--- config.mk ---
export PLATFORM = asap7
export DESIGN_NAME = cp0_exception_unit
export DESIGN_NICKNAME = d
export VERILOG_FILES = /design/src/rtl/cp0_exception_unit_pkg.sv /design/src/rtl/cp0_exception_unit_irq_sync_edge.sv /design/src/rtl/cp0_exception_unit.sv
export SDC_FILE = /design/constraint.sdc
export NUM_CORES = 1
export LEC_CHECK = 0
export ABC_AREA = 1
export BUFFER_PORTS_ARGS = -buffer_cell BUFx2_ASAP7_75t_R
export CAP_MARGIN = 20
export CORE_ASPECT_RATIO = 1.4
export CORE_MARGIN = 2
export CORE_UTILIZATION = 52
export CORNER = BC
export CTS_BUF_LIST = BUFx8_ASAP7_75t_R BUFx16f_ASAP7_75t_R
export DETAILED_ROUTE_END_ITERATION = 12
export GPL_TIMING_DRIVEN = 1
export PLACE_DENSITY = 0.82
export SLEW_MARGIN = 20
export SYNTH_ARGS = -nofsm -noshare
export SYNTH_HDL_FRONTEND = slang
export SYNTH_HIERARCHICAL = 1
export SYNTH_MINIMUM_KEEP_SIZE = 0
export SYNTH_SLANG_ARGS = --single-unit
export TNS_END_PERCENT = 100
--- constraint.sdc ---
# times in ps, capacitances in fF
create_clock -name i_clk -period 180 [get_ports i_clk]
set_input_delay 18 -clock i_clk [delete_from_list [all_inputs] [get_ports i_clk]]
set_output_delay 18 -clock i_clk [all_outputs]
set_load 2 [all_outputs]
--- src/rtl/cp0_exception_unit_pkg.sv ---
// CP0 register numbers, exception codes, Status/Cause bit positions and the
// exception FSM state type shared by the CP0 exception unit files.
package cp0_exception_unit_pkg;

  localparam logic [4:0] CP0_COUNT   = 5'd9;
  localparam logic [4:0] CP0_COMPARE = 5'd11;
  localparam logic [4:0] CP0_STATUS  = 5'd12;
  localparam logic [4:0] CP0_CAUSE   = 5'd13;
  localparam logic [4:0] CP0_EPC     = 5'd14;

  localparam logic [4:0] EXC_INT = 5'd0;
  localparam logic [4:0] EXC_SYS = 5'd8;

  localparam int ST_IE_BIT    = 0;
  localparam int ST_EXL_BIT   = 1;
  localparam int IM_LSB       = 10;
  localparam int IP_LSB       = 10;
  localparam int TIMER_BIT    = 15;
  localparam int EXC_CODE_LSB = 2;
  localparam int EXC_CODE_MSB = 6;

  typedef enum logic {
    ST_NORMAL  = 1'b0,
    ST_HANDLER = 1'b1
  } cp0_state_e;

endpackage

--- src/rtl/cp0_exception_unit_irq_sync_edge.sv ---
// One interrupt line: SYNC_STAGES-deep synchroniser followed by a rising-edge
// detector producing a single-cycle pulse.
module irq_sync_edge #(
  parameter int SYNC_STAGES = 2
) (
  input  logic i_clk,
  input  logic i_rst,
  input  logic i_irq,
  output logic o_pulse
);

  logic [SYNC_STAGES-1:0] r_sync;
  logic                   r_prev;

  always_ff @(posedge i_clk or posedge i_rst) begin
    if (i_rst) begin
      r_sync <= '0;
      r_prev <= 1'b0;
    end else begin
      r_sync <= {r_sync[SYNC_STAGES-2:0], i_irq};
      r_prev <= r_sync[SYNC_STAGES-1];
    end
  end

  assign o_pulse = r_sync[SYNC_STAGES-1] & ~r_prev;

endmodule

--- src/rtl/cp0_exception_unit.sv ---
// CP0 register file and exception sequencer (syscall, interrupt, ERET).
// Optional Count/Compare timer interrupt enabled by macro CP0_TIMER_EN.
//   state      | meaning
//   ST_NORMAL  | normal execution, interrupts may be taken (Status.EXL=0)
//   ST_HANDLER | inside exception handler (Status.EXL=1)
module cp0_exception_unit
  import cp0_exception_unit_pkg::*;
#(
  parameter int          IRQ_N       = 4,
  parameter logic [31:0] EXC_VECTOR  = 32'h0000_0800,
  parameter int          SYNC_STAGES = 2
) (
  input  logic             i_clk,
  input  logic             i_rst,
  input  logic             i_stall,
  input  logic [IRQ_N-1:0] i_irq,
  input  logic             i_sys,
  input  logic             i_exce_ret,
  input  logic             i_mfc0,
  input  logic             i_mtc0,
  input  logic [4:0]       i_rd_sel,
  input  logic [31:0]      i_wdata,
  input  logic [31:0]      i_pc_cur,
  input  logic [31:0]      i_pc_next,
  output logic [31:0]      o_rdata,
  output logic             o_redirect,
  output logic [31:0]      o_redirect_pc,
  output logic             o_exl
);

  localparam int IP_MSB = IP_LSB + IRQ_N - 1;
  localparam int IM_MSB = IM_LSB + IRQ_N - 1;

  cp0_state_e       r_state;
  logic             r_ie;
  logic [IRQ_N-1:0] r_im;
  logic [IRQ_N-1:0] r_ip;
  logic [4:0]       r_exc_code;
  logic [31:0]      r_epc;
  logic [31:0]      r_count;

  logic [IRQ_N-1:0] w_irq_pulse;
  logic [IRQ_N-1:0] w_ip_keep;
  logic             w_exl;
  logic             w_go;
  logic             w_int_req;
  logic             w_take_sys;
  logic             w_take_eret;
  logic             w_take_int;
  logic             w_wr_status;
  logic             w_wr_cause;
  logic             w_wr_epc;
  logic             w_wr_count;
  logic [31:0]      w_status;
  logic [31:0]      w_cause;
  logic [31:0]      w_compare;
  logic             w_tip;
  logic             w_tim;

  for (genvar gi = 0; gi < IRQ_N; gi++) begin : g_irq
    irq_sync_edge #(
      .SYNC_STAGES(SYNC_STAGES)
    ) u_sync (
      .i_clk  (i_clk),
      .i_rst  (i_rst),
      .i_irq  (i_irq[gi]),
      .o_pulse(w_irq_pulse[gi])
    );
  end

  assign w_exl     = (r_state == ST_HANDLER);
  assign w_go      = ~i_stall & ~i_rst;
  assign w_int_req = r_ie & ~w_exl & (|({w_tip, r_ip} & {w_tim, r_im}));

  // Priority: syscall, then ERET, then interrupt.
  assign w_take_sys  = w_go & i_sys;
  assign w_take_eret = w_go & ~i_sys & i_exce_ret;
  assign w_take_int  = w_go & ~i_sys & ~i_exce_ret & w_int_req;

  assign w_wr_status = w_go & i_mtc0 & (i_rd_sel == CP0_STATUS);
  assign w_wr_cause  = w_go & i_mtc0 & (i_rd_sel == CP0_CAUSE);
  assign w_wr_epc    = w_go & i_mtc0 & (i_rd_sel == CP0_EPC);
  assign w_wr_count  = w_go & i_mtc0 & (i_rd_sel == CP0_COUNT);

  // Software may only clear IP bits; a same-cycle edge still sets them.
  assign w_ip_keep = w_wr_cause ? i_wdata[IP_MSB:IP_LSB] : '1;

  assign o_redirect    = w_take_sys | w_take_eret | w_take_int;
  assign o_redirect_pc = w_take_eret ? r_epc : EXC_VECTOR;
  assign o_exl         = w_exl;

  always_ff @(posedge i_clk or posedge i_rst) begin
    if (i_rst) begin
      r_state    <= ST_NORMAL;
      r_ie       <= 1'b0;
      r_im       <= '0;
      r_ip       <= '0;
      r_exc_code <= '0;
      r_epc      <= '0;
      r_count    <= '0;
    end else begin
      r_ip <= (r_ip & w_ip_keep) | w_irq_pulse;
      if (!i_stall) begin
        r_count <= w_wr_count ? i_wdata : r_count + 32'd1;
        if (w_wr_status) begin
          r_ie    <= i_wdata[ST_IE_BIT];
          r_im    <= i_wdata[IM_MSB:IM_LSB];
          r_state <= cp0_state_e'(i_wdata[ST_EXL_BIT]);
        end
        if (w_wr_cause) r_exc_code <= i_wdata[EXC_CODE_MSB:EXC_CODE_LSB];
        if (w_wr_epc)   r_epc      <= i_wdata;
        // Exception entry/return overrides a same-cycle mtc0 of these fields.
        if (w_take_sys) begin
          r_epc      <= i_pc_cur + 32'd4;
          r_exc_code <= EXC_SYS;
          r_state    <= ST_HANDLER;
        end else if (w_take_eret) begin
          r_state <= ST_NORMAL;
        end else if (w_take_int) begin
          r_epc      <= i_pc_next;
          r_exc_code <= EXC_INT;
          r_state    <= ST_HANDLER;
        end
      end
    end
  end

`ifdef CP0_TIMER_EN
  logic [31:0] r_compare;
  logic        r_tip;
  logic        r_tim;
  logic        w_wr_compare;

  assign w_wr_compare = w_go & i_mtc0 & (i_rd_sel == CP0_COMPARE);

  always_ff @(posedge i_clk or posedge i_rst) begin
    if (i_rst) begin
      r_compare <= 32'hFFFF_FFFF;
      r_tip     <= 1'b0;
      r_tim     <= 1'b0;
    end else begin
      if (w_wr_compare) begin
        r_compare <= i_wdata;
        r_tip     <= 1'b0;
      end else if (r_count == r_compare) begin
        r_tip <= 1'b1;
      end
      if (w_wr_status) r_tim <= i_wdata[TIMER_BIT];
    end
  end

  assign w_compare = r_compare;
  assign w_tip     = r_tip;
  assign w_tim     = r_tim;
`else
  assign w_compare = '0;
  assign w_tip     = 1'b0;
  assign w_tim     = 1'b0;
`endif

  always_comb begin
    w_status                 = '0;
    w_status[ST_IE_BIT]      = r_ie;
    w_status[ST_EXL_BIT]     = w_exl;
    w_status[IM_MSB:IM_LSB]  = r_im;
    w_status[TIMER_BIT]      = w_status[TIMER_BIT] | w_tim;
    w_cause                  = '0;
    w_cause[IP_MSB:IP_LSB]   = r_ip;
    w_cause[TIMER_BIT]       = w_cause[TIMER_BIT] | w_tip;
    w_cause[EXC_CODE_MSB:EXC_CODE_LSB] = r_exc_code;
  end

  always_comb begin
    o_rdata = '0;
    if (i_mfc0) begin
      case (i_rd_sel)
        CP0_COUNT:   o_rdata = r_count;
        CP0_COMPARE: o_rdata = w_compare;
        CP0_STATUS:  o_rdata = w_status;
        CP0_CAUSE:   o_rdata = w_cause;
        CP0_EPC:     o_rdata = r_epc;
        default:     o_rdata = '0;
      endcase
    end
  end

endmodule

==> impl_metrics.json, run 1 <==
{
  "synth-seq-cells": 91,
  "rr_startpoint": "o_exl",
  "crit_required_ps": 209,
  "diodes": 0,
  "io_pins": 178,
  "finalCriticalPeriod_ps": 195.3,
  "dieArea_um2": 380.9,
  "path_clk_slew_ps": 16,
  "hp-start": "i_pc_next[12]",
  "status": "finished with violations",
  "grt_max_degree": 39,
  "netlist_area_um2": 124.5,
  "fin_ws_ps": -15.34,
  "ir_drop_v": 0.006864,
  "finalSetupViolCount": 57,
  "syn2layout_area_growth_pct": 37.85,
  "numCtsBuffers": 9,
  "synth-async-reset-ratio": 1.000,
  "drc": 0,
  "cts-htree-levels": 3,
  "nNetsFinal": 1645,
  "cts_buffer_depth": 2,
  "postSynthCellCount": 1066,
  "period_share": 1.085,
  "drive_above_1_share": 0.4096,
  "fmax_ghz": 5.119,
  "finalHoldViolCount": 2,
  "skew_ps": 3.436,
  "worstSetupEndpointType": "flip-flop",
  "grt_pass1_vias": 10200,
  "initial_utilization": 0.5287,
  "grt_use_total": 0.1157,
  "max-slew-margin-rel": 0.6097,
  "cts_tree": "built",
  "power_uw": 2710,
  "num_rows": 67,
  "vias_per_cell": 6.904,
  "cp-startpoint": "o_exl",
  "violations": "negative hold slack, negative setup slack",
  "clk_latency_ps": 44,
  "slew_violations": 0,
  "synth.avg_cell_area_um2": 0.1168,
  "start_kind": "flip-flop",
  "first_pass_iters": 4,
  "crit_path_max_fanout": 8,
  "synth_top_area_cell": "DFFASRHQNx1",
  "ys.warnings.count": 36,
  "vias": 11540,
  "cp_data_arrival_time_ps": 224,
  "rsz0062_at_grt": "yes",
  "wl_um": 3915,
  "synthDistinctLibCells": 31,
  "p_leak_uw": 0.1114,
  "clock-sinks": 91,
  "postRouteAntennaNets": 0,
  "post_synth_main_area_contributors": "DFFASRHQNx1 28%, NAND2x1 13%, AOI21x1 10%",
  "pre_cts_slack_ps": -0.7878,
  "power_density_mw_per_mm2": 15800,
  "synth-seq-area-share": 0.2771,
  "grt_overflow_total": 0,
  "ctsRootBufferMaster": "BUFx8",
  "core_area_um2": 235.4,
  "dp_hpwl_um": 2994,
  "io_buffers": 177,
  "wl_per_cell_um": 2.342,
  "grt_pass1_wl_um": 5547,
  "die_w_um": 17.08,
  "drt_iter0_drc": 194,
  "worst_pin_slew_ps": 124.9,
  "synth_flop_cell": "DFFASRHQNx1",
  "worst-setup-path-type": "reg -> reg",
  "timing.max_cap.violations": 0,
  "hold_slack_ps": -0.3515,
  "routabilityCongestion": 0.6272,
  "die_y_um": 22.31,
  "fin_setup_tns_ps": -512.1,
  "synth.top_cell.area_share": 0.2771,
  "hold_class": "in -> reg"
}
## cells in the mapped netlist, types with 2 or more instances
library cell,count
BUFx4f,5
INVx1,147
AND3x1,12
INVx2,13
OAI22x1,18
XOR2x2,2
NAND2x2,11
AOI22x1,15
AOI21x1,108
OA22x2,3
BUFx2,26
TIEHIx1,5
OAI21x1,72
NAND3x1,18
OA21x2,15
BUFx3,18
OR4x1,3
OR2x2,20
AND2x2,39
AO31x2,2
NAND2x1,192
DFFASRHQNx1,91
NOR2x2,11
AO22x1,11
NOR2x1,141
NOR3x1,8
AO21x1,56
## through the flow
stage | cells | util | cell area, um^2
final | 1672 | 0.7288 | 171.6
after global routing | 1672 | 0.7288 | 171.6
after CTS | 1632 | 0.6993 | 164.6
after detailed placement | 1520 | 0.6463 | 152.1
after global placement | 1520 | 0.6463 | 152.1
after floorplan | 1152 | - | 128.5
## worst paths after layout
| kind | end | slack [ps] | cells past startpoint |
|---|---|---|---|
| worst min-delay path | r_epc[12] | -0.4 | 5 |
| worst min register to register | g_irq[0].u_sync/r_sync[1] | 31 | 1 |
| worst max register to register | r_epc[15] | -15 | 9 |
| min in group asynchronous | g_irq[2].u_sync/r_prev | 6 | 4 |
| max in group asynchronous | r_epc[16] | 98 | 5 |
| worst max-delay path | r_epc[15] | -15 | 9 |
## layout by cell type, fill, tap and decap left out, types with 18 or more instances in the layout
| master | Yosys | layout |
|---|---|---|
| OR2x2 | 20 | 20 |
| NOR2x1 | 141 | 133 |
| INVx1 | 147 | 119 |
| INVx2 | 13 | 36 |
| AO21x1 | 56 | 56 |
| NAND2x2 | 11 | 42 |
| DFFASRHQNx1 | 91 | 91 |
| NOR2x2 | 11 | 19 |
| AOI21x1 | 108 | 108 |
| AND2x2 | 39 | 32 |
| BUFx6f | 1 | 45 |
| OAI21x1 | 72 | 72 |
| BUFx2 | 26 | 208 |
| TIEHIx1 | 5 | 91 |
| BUFx3 | 18 | 164 |
| OAI22x1 | 18 | 18 |
| NAND2x1 | 192 | 161 |
## registers in the layout (all words and copies together) (netlist names)
signal / flops
g_irq.u_sync/r_prev: 4
g_irq.u_sync/r_sync: 8
o_exl: 1
r_count: 32
r_epc: 32
r_exc_code: 5
r_ie: 1
r_im: 4
r_ip: 4
## kinds of logic (layout without fill, tap and decap cells)
group | Yosys count | in the layout | synth area share
xor+xnor | 2 | 2 | 0.002577
flops | 91 | 91 | 0.2771
simple gates | 458 | 458 | 0.3492
buf+inv | 210 | 596 | 0.09148
compound gates | 300 | 300 | 0.2778
other cells | 5 | 91 | 0.001757
## report_power, final
group,total [uW],switching (uW),internal (uW),leakage [uW]
combinational,1200,647,553,0.0990
clock,601,336,264,0.00205
sequential,909,139,770,0.0103
## worst max-delay path: stages, from the launching register on
cell and delay, ps:
DFFASRHQNx1 43, INVx2 10, NOR3x1 10, NAND2x1 17
BUFx3 18, NOR2x2 21, BUFx6f 22, AOI21x1 12
NAND2x1 11, NAND3x1 13
## what timing repair did
| item | CTS | global route |
|---|---|---|
| setup buffers | 36 | 38 |
| gates resized for setup | 55 | 94 |
| setup endpoints to repair | 46 | 83 |
| hold buffers | 54 | 0 |
| pin swaps | 38 | 95 |
| cloned | 6 | 3 |
| endpoints found under the hold margin | 55 | 0 |
## layout make-up
cell class	count	area, um^2
fillers	1074	63.85
clock buffers	9	1.575
flip-flops and latches	91	34.50
tie cells	91	3.980
multi-input cells	760	81.65
inverters	160	7.669
well taps	134	3.907
clock inverters	7	1.414
repair buffers	420	36.89
## routing by layer
metal / GRT usage / wire (um)
M7: 0 / 12
M6: 0 / 3
M5: 0.04808 / 246
M4: 0.03468 / 476
M3: 0.2556 / 2087
M2: 0.2205 / 1089
Note: power is estimated with default switching activity, not from simulation.
==> run 2, diff against run 1 <==
Settings changed: ABC_AREA 1 to default, CORE_UTILIZATION 52 to 50.
==> impl_metrics.json, run 2 <==
{
  "ir_drop_v": 0.006494,
  "grt_overflow_total": 0,
  "grt_pass1_wl_um": 4748,
  "worstSetupEndpointType": "flip-flop",
  "initial_utilization": 0.5138,
  "synthDistinctLibCells": 33,
  "timing.rr.end": "r_count[29]",
  "top_regs": "r_count (32), r_epc (32), g_irq.u_sync/r_sync (8)",
  "seqPwrFrac": 0.414,
  "synth_flop_cell": "DFFASRHQNx1",
  "wl_per_cell_um": 2.501,
  "finalSetupViolCount": 60,
  "grt_max_degree": 32,
  "cts_tree": "built",
  "die_y_um": 20.53,
  "synth_simple_gate_area_frac": 0.2662,
  "worst_pin_slew_ps": 86.48,
  "finalHoldViolCount": 0,
  "vias_per_cell": 7.276,
  "r2r_slack_ps": -46,
  "max-slew-margin-rel": 0.7298,
  "drc": 0,
  "p_sw_uw": 770.6,
  "cts-htree-levels": 3,
  "dieArea_um2": 324.4,
  "start_kind": "flip-flop",
  "cts_buffer_depth": 2,
  "synth_xor_xnor_area_share": 0.04604,
  "post_synth_main_area_contributors": "DFFASRHQNx1 35%, OAI22x1 5.7%, AO21x1 4.7%",
  "routabilityCongestion": 0.6082,
  "hold_class": "in -> reg",
  "synth-compound-area-share": 0.2553,
  "synthTopCellsByCount": "91 x DFFASRHQNx1, 63 x INVx1, 55 x BUFx2",
  "core_area_um2": 189.8,
  "diodes": 0,
  "min_to": "r_count[15]",
  "rsz0062_at_grt": "yes",
  "synth-seq-area-share": 0.3537,
  "num_rows": 60,
  "yosysMostFrequentCell": "DFFASRHQNx1",
  "die_w_um": 15.80,
  "dp_hpwl_um": 2564,
  "slowest_delay_ps": 43,
  "p_leak_uw": 0.09055,
  "synth-seq-cells": 91,
  "path_clk_slew_ps": 15,
  "cp_data_arrival_time_ps": 254,
  "violations": "negative setup slack",
  "clk_latency_ps": 43,
  "io_pins": 178,
  "synth_top_area_cell": "DFFASRHQNx1",
  "fin_setup_tns_ps": -1493,
  "nNetsFinal": 1277,
  "hold_depth": 3,
  "swShare": 0.3452,
  "drive_above_1_share": 0.5085,
  "final_common_cell": "BUFx2",
  "vias": 9386,
  "synth_fa_ha_area_frac": 0,
  "synth-async-reset-ratio": 1.000,
  "reg2reg_depth": 6,
  "layout_common_cells": "197 x BUFx2, 141 x BUFx3, 91 x DFFASRHQNx1, 91 x TIEHIx1, 60 x INVx1",
  "ctsRootBufferMaster": "BUFx8",
  "worstPathCellList": "OR5x1 -> OR4x1 -> OR4x2 -> OR4x1 -> AO21x1 -> AOI22x1",
  "power_density_mw_per_mm2": 16230,
  "numCtsBuffers": 9,
  "drt_iter0_drc": 314,
  "crit_path_top_delay_cell": "DFFASRHQNx1",
  "grt_use_total": 0.1162,
  "status": "finished with violations",
  "clock-sinks": 91,
  "grt_pass1_vias": 8570,
  "crit_top_cell": "OR4x1",
  "io_buffers": 177,
  "syn2layout_area_growth_pct": 40.99,
  "fin_ws_ps": -45.80,
  "ys.warnings.count": 36,
  "synth_comb_area_leader": "simple AND/OR/NAND/NOR gates",
  "hp-start": "i_wdata[15]",
  "postRouteAntennaNets": 0,
  "synth.top_cell.area_share": 0.3537,
  "slew_violations": 0,
  "netlist_area_um2": 97.54,
  "skew_ps": 3.342,
  "postSynthCellCount": 748,
  "period_share": 1.254,
  "first_pass_iters": 4,
  "synth.avg_cell_area_um2": 0.1304,
  "rr_startpoint": "r_count[4]",
  "crit_required_ps": 209,
  "hold_slack_ps": 2.236,
  "wl_um": 3226,
  "worst-setup-path-type": "reg -> reg",
  "crit_path_max_fanout": 7,
  "fmax_ghz": 4.429,
  "internal_power_uw": 1461,
  "clkPwrFrac": 0.248,
  "finalCriticalPeriod_ps": 225.8,
  "timing.max_cap.violations": 0,
  "power_frac_comb": 0.338
}
==> run 2: per-stage QoR <==
step	utilization	instances	instance area [um^2]	total power [uW]	worst slack (ps)
final	0.7244	1290	137.5	2232	-45.80
after global routing	0.7244	1290	137.5	2282	-50.23
after CTS	0.7108	1277	134.9	2209	-46.47
after detailed placement	0.6755	1216	128.2	1628	-47.73
after global placement	0.6755	1216	128.2	1618	-45.43
after floorplan	-	834	103.4	1355	-65.54
==> run 2: area by class of cell <==
class | count | area (um^2)
clock buffer | 10 | 1.750
clock inverter | 6 | 0.4520
fill | 916 | 52.31
inverter | 67 | 3.091
multi-input combinational | 528 | 57.11
sequential | 91 | 34.50
tap | 120 | 3.499
tie | 91 | 3.980
timing repair buffer | 377 | 33.14
==> run 2: power groups by stage <==
stage | Combinational (uW) | Sequential [uW] | Clock, uW
final | 754 | 924 | 554
after global routing | 777 | 929 | 576
after CTS | 737 | 919 | 553
after detailed placement | 694 | 935 | 0
after global placement | 686 | 932 | 0
after floorplan | 403 | 952 | 0
==> run 2: cells by family after synthesis <==
group / after synthesis
flip-flops: 91
other: 5
XOR/XNOR: 28
AO/OA/AOI/OAI: 215
AND/OR/NAND/NOR: 283
buffers and inverters: 126
==> run 2: repair_timing <==
item | CTS | global route
pin swaps | 20 | 33
hold buffers | 32 | 0
gates resized for setup | 21 | 37
gates cloned | 2 | 2
hold endpoints to repair | 35 | 0
setup buffers | 11 | 16
endpoints found under the setup margin | 81 | 89
==> run 2: layer usage <==
metal  routed length [um]  vias to the layer above  track usage
M7                      0                        -            0
M6                      0                        0            0
M2                    924                     5029       0.2306
M5                    136                        2      0.03988
M4                    444                      112      0.02991
M1                      -                     3399            -
M3                   1720                      844       0.2604
==> run 2: how the worst max path moves through the flow <==
stage | start | endpoint | slack (ps) | depth (start not counted)
floorplan | r_count[4] | r_count[29] | -66 | 7
global placement | r_count[4] | r_count[29] | -45 | 6
detailed placement | r_count[3] | r_count[29] | -48 | 6
CTS | r_count[2] | r_count[29] | -46 | 6
global route | r_im[0] | o_redirect | -50 | 7
finish | r_count[4] | r_count[29] | -46 | 6
==> run 2: worst max-delay path: cells and delay by family, from the launching register on <==
kind             cells  cell delay [ps]
AND/OR/NAND/NOR      4              142
flip-flops           1               43
AO/OA/AOI/OAI        2               27
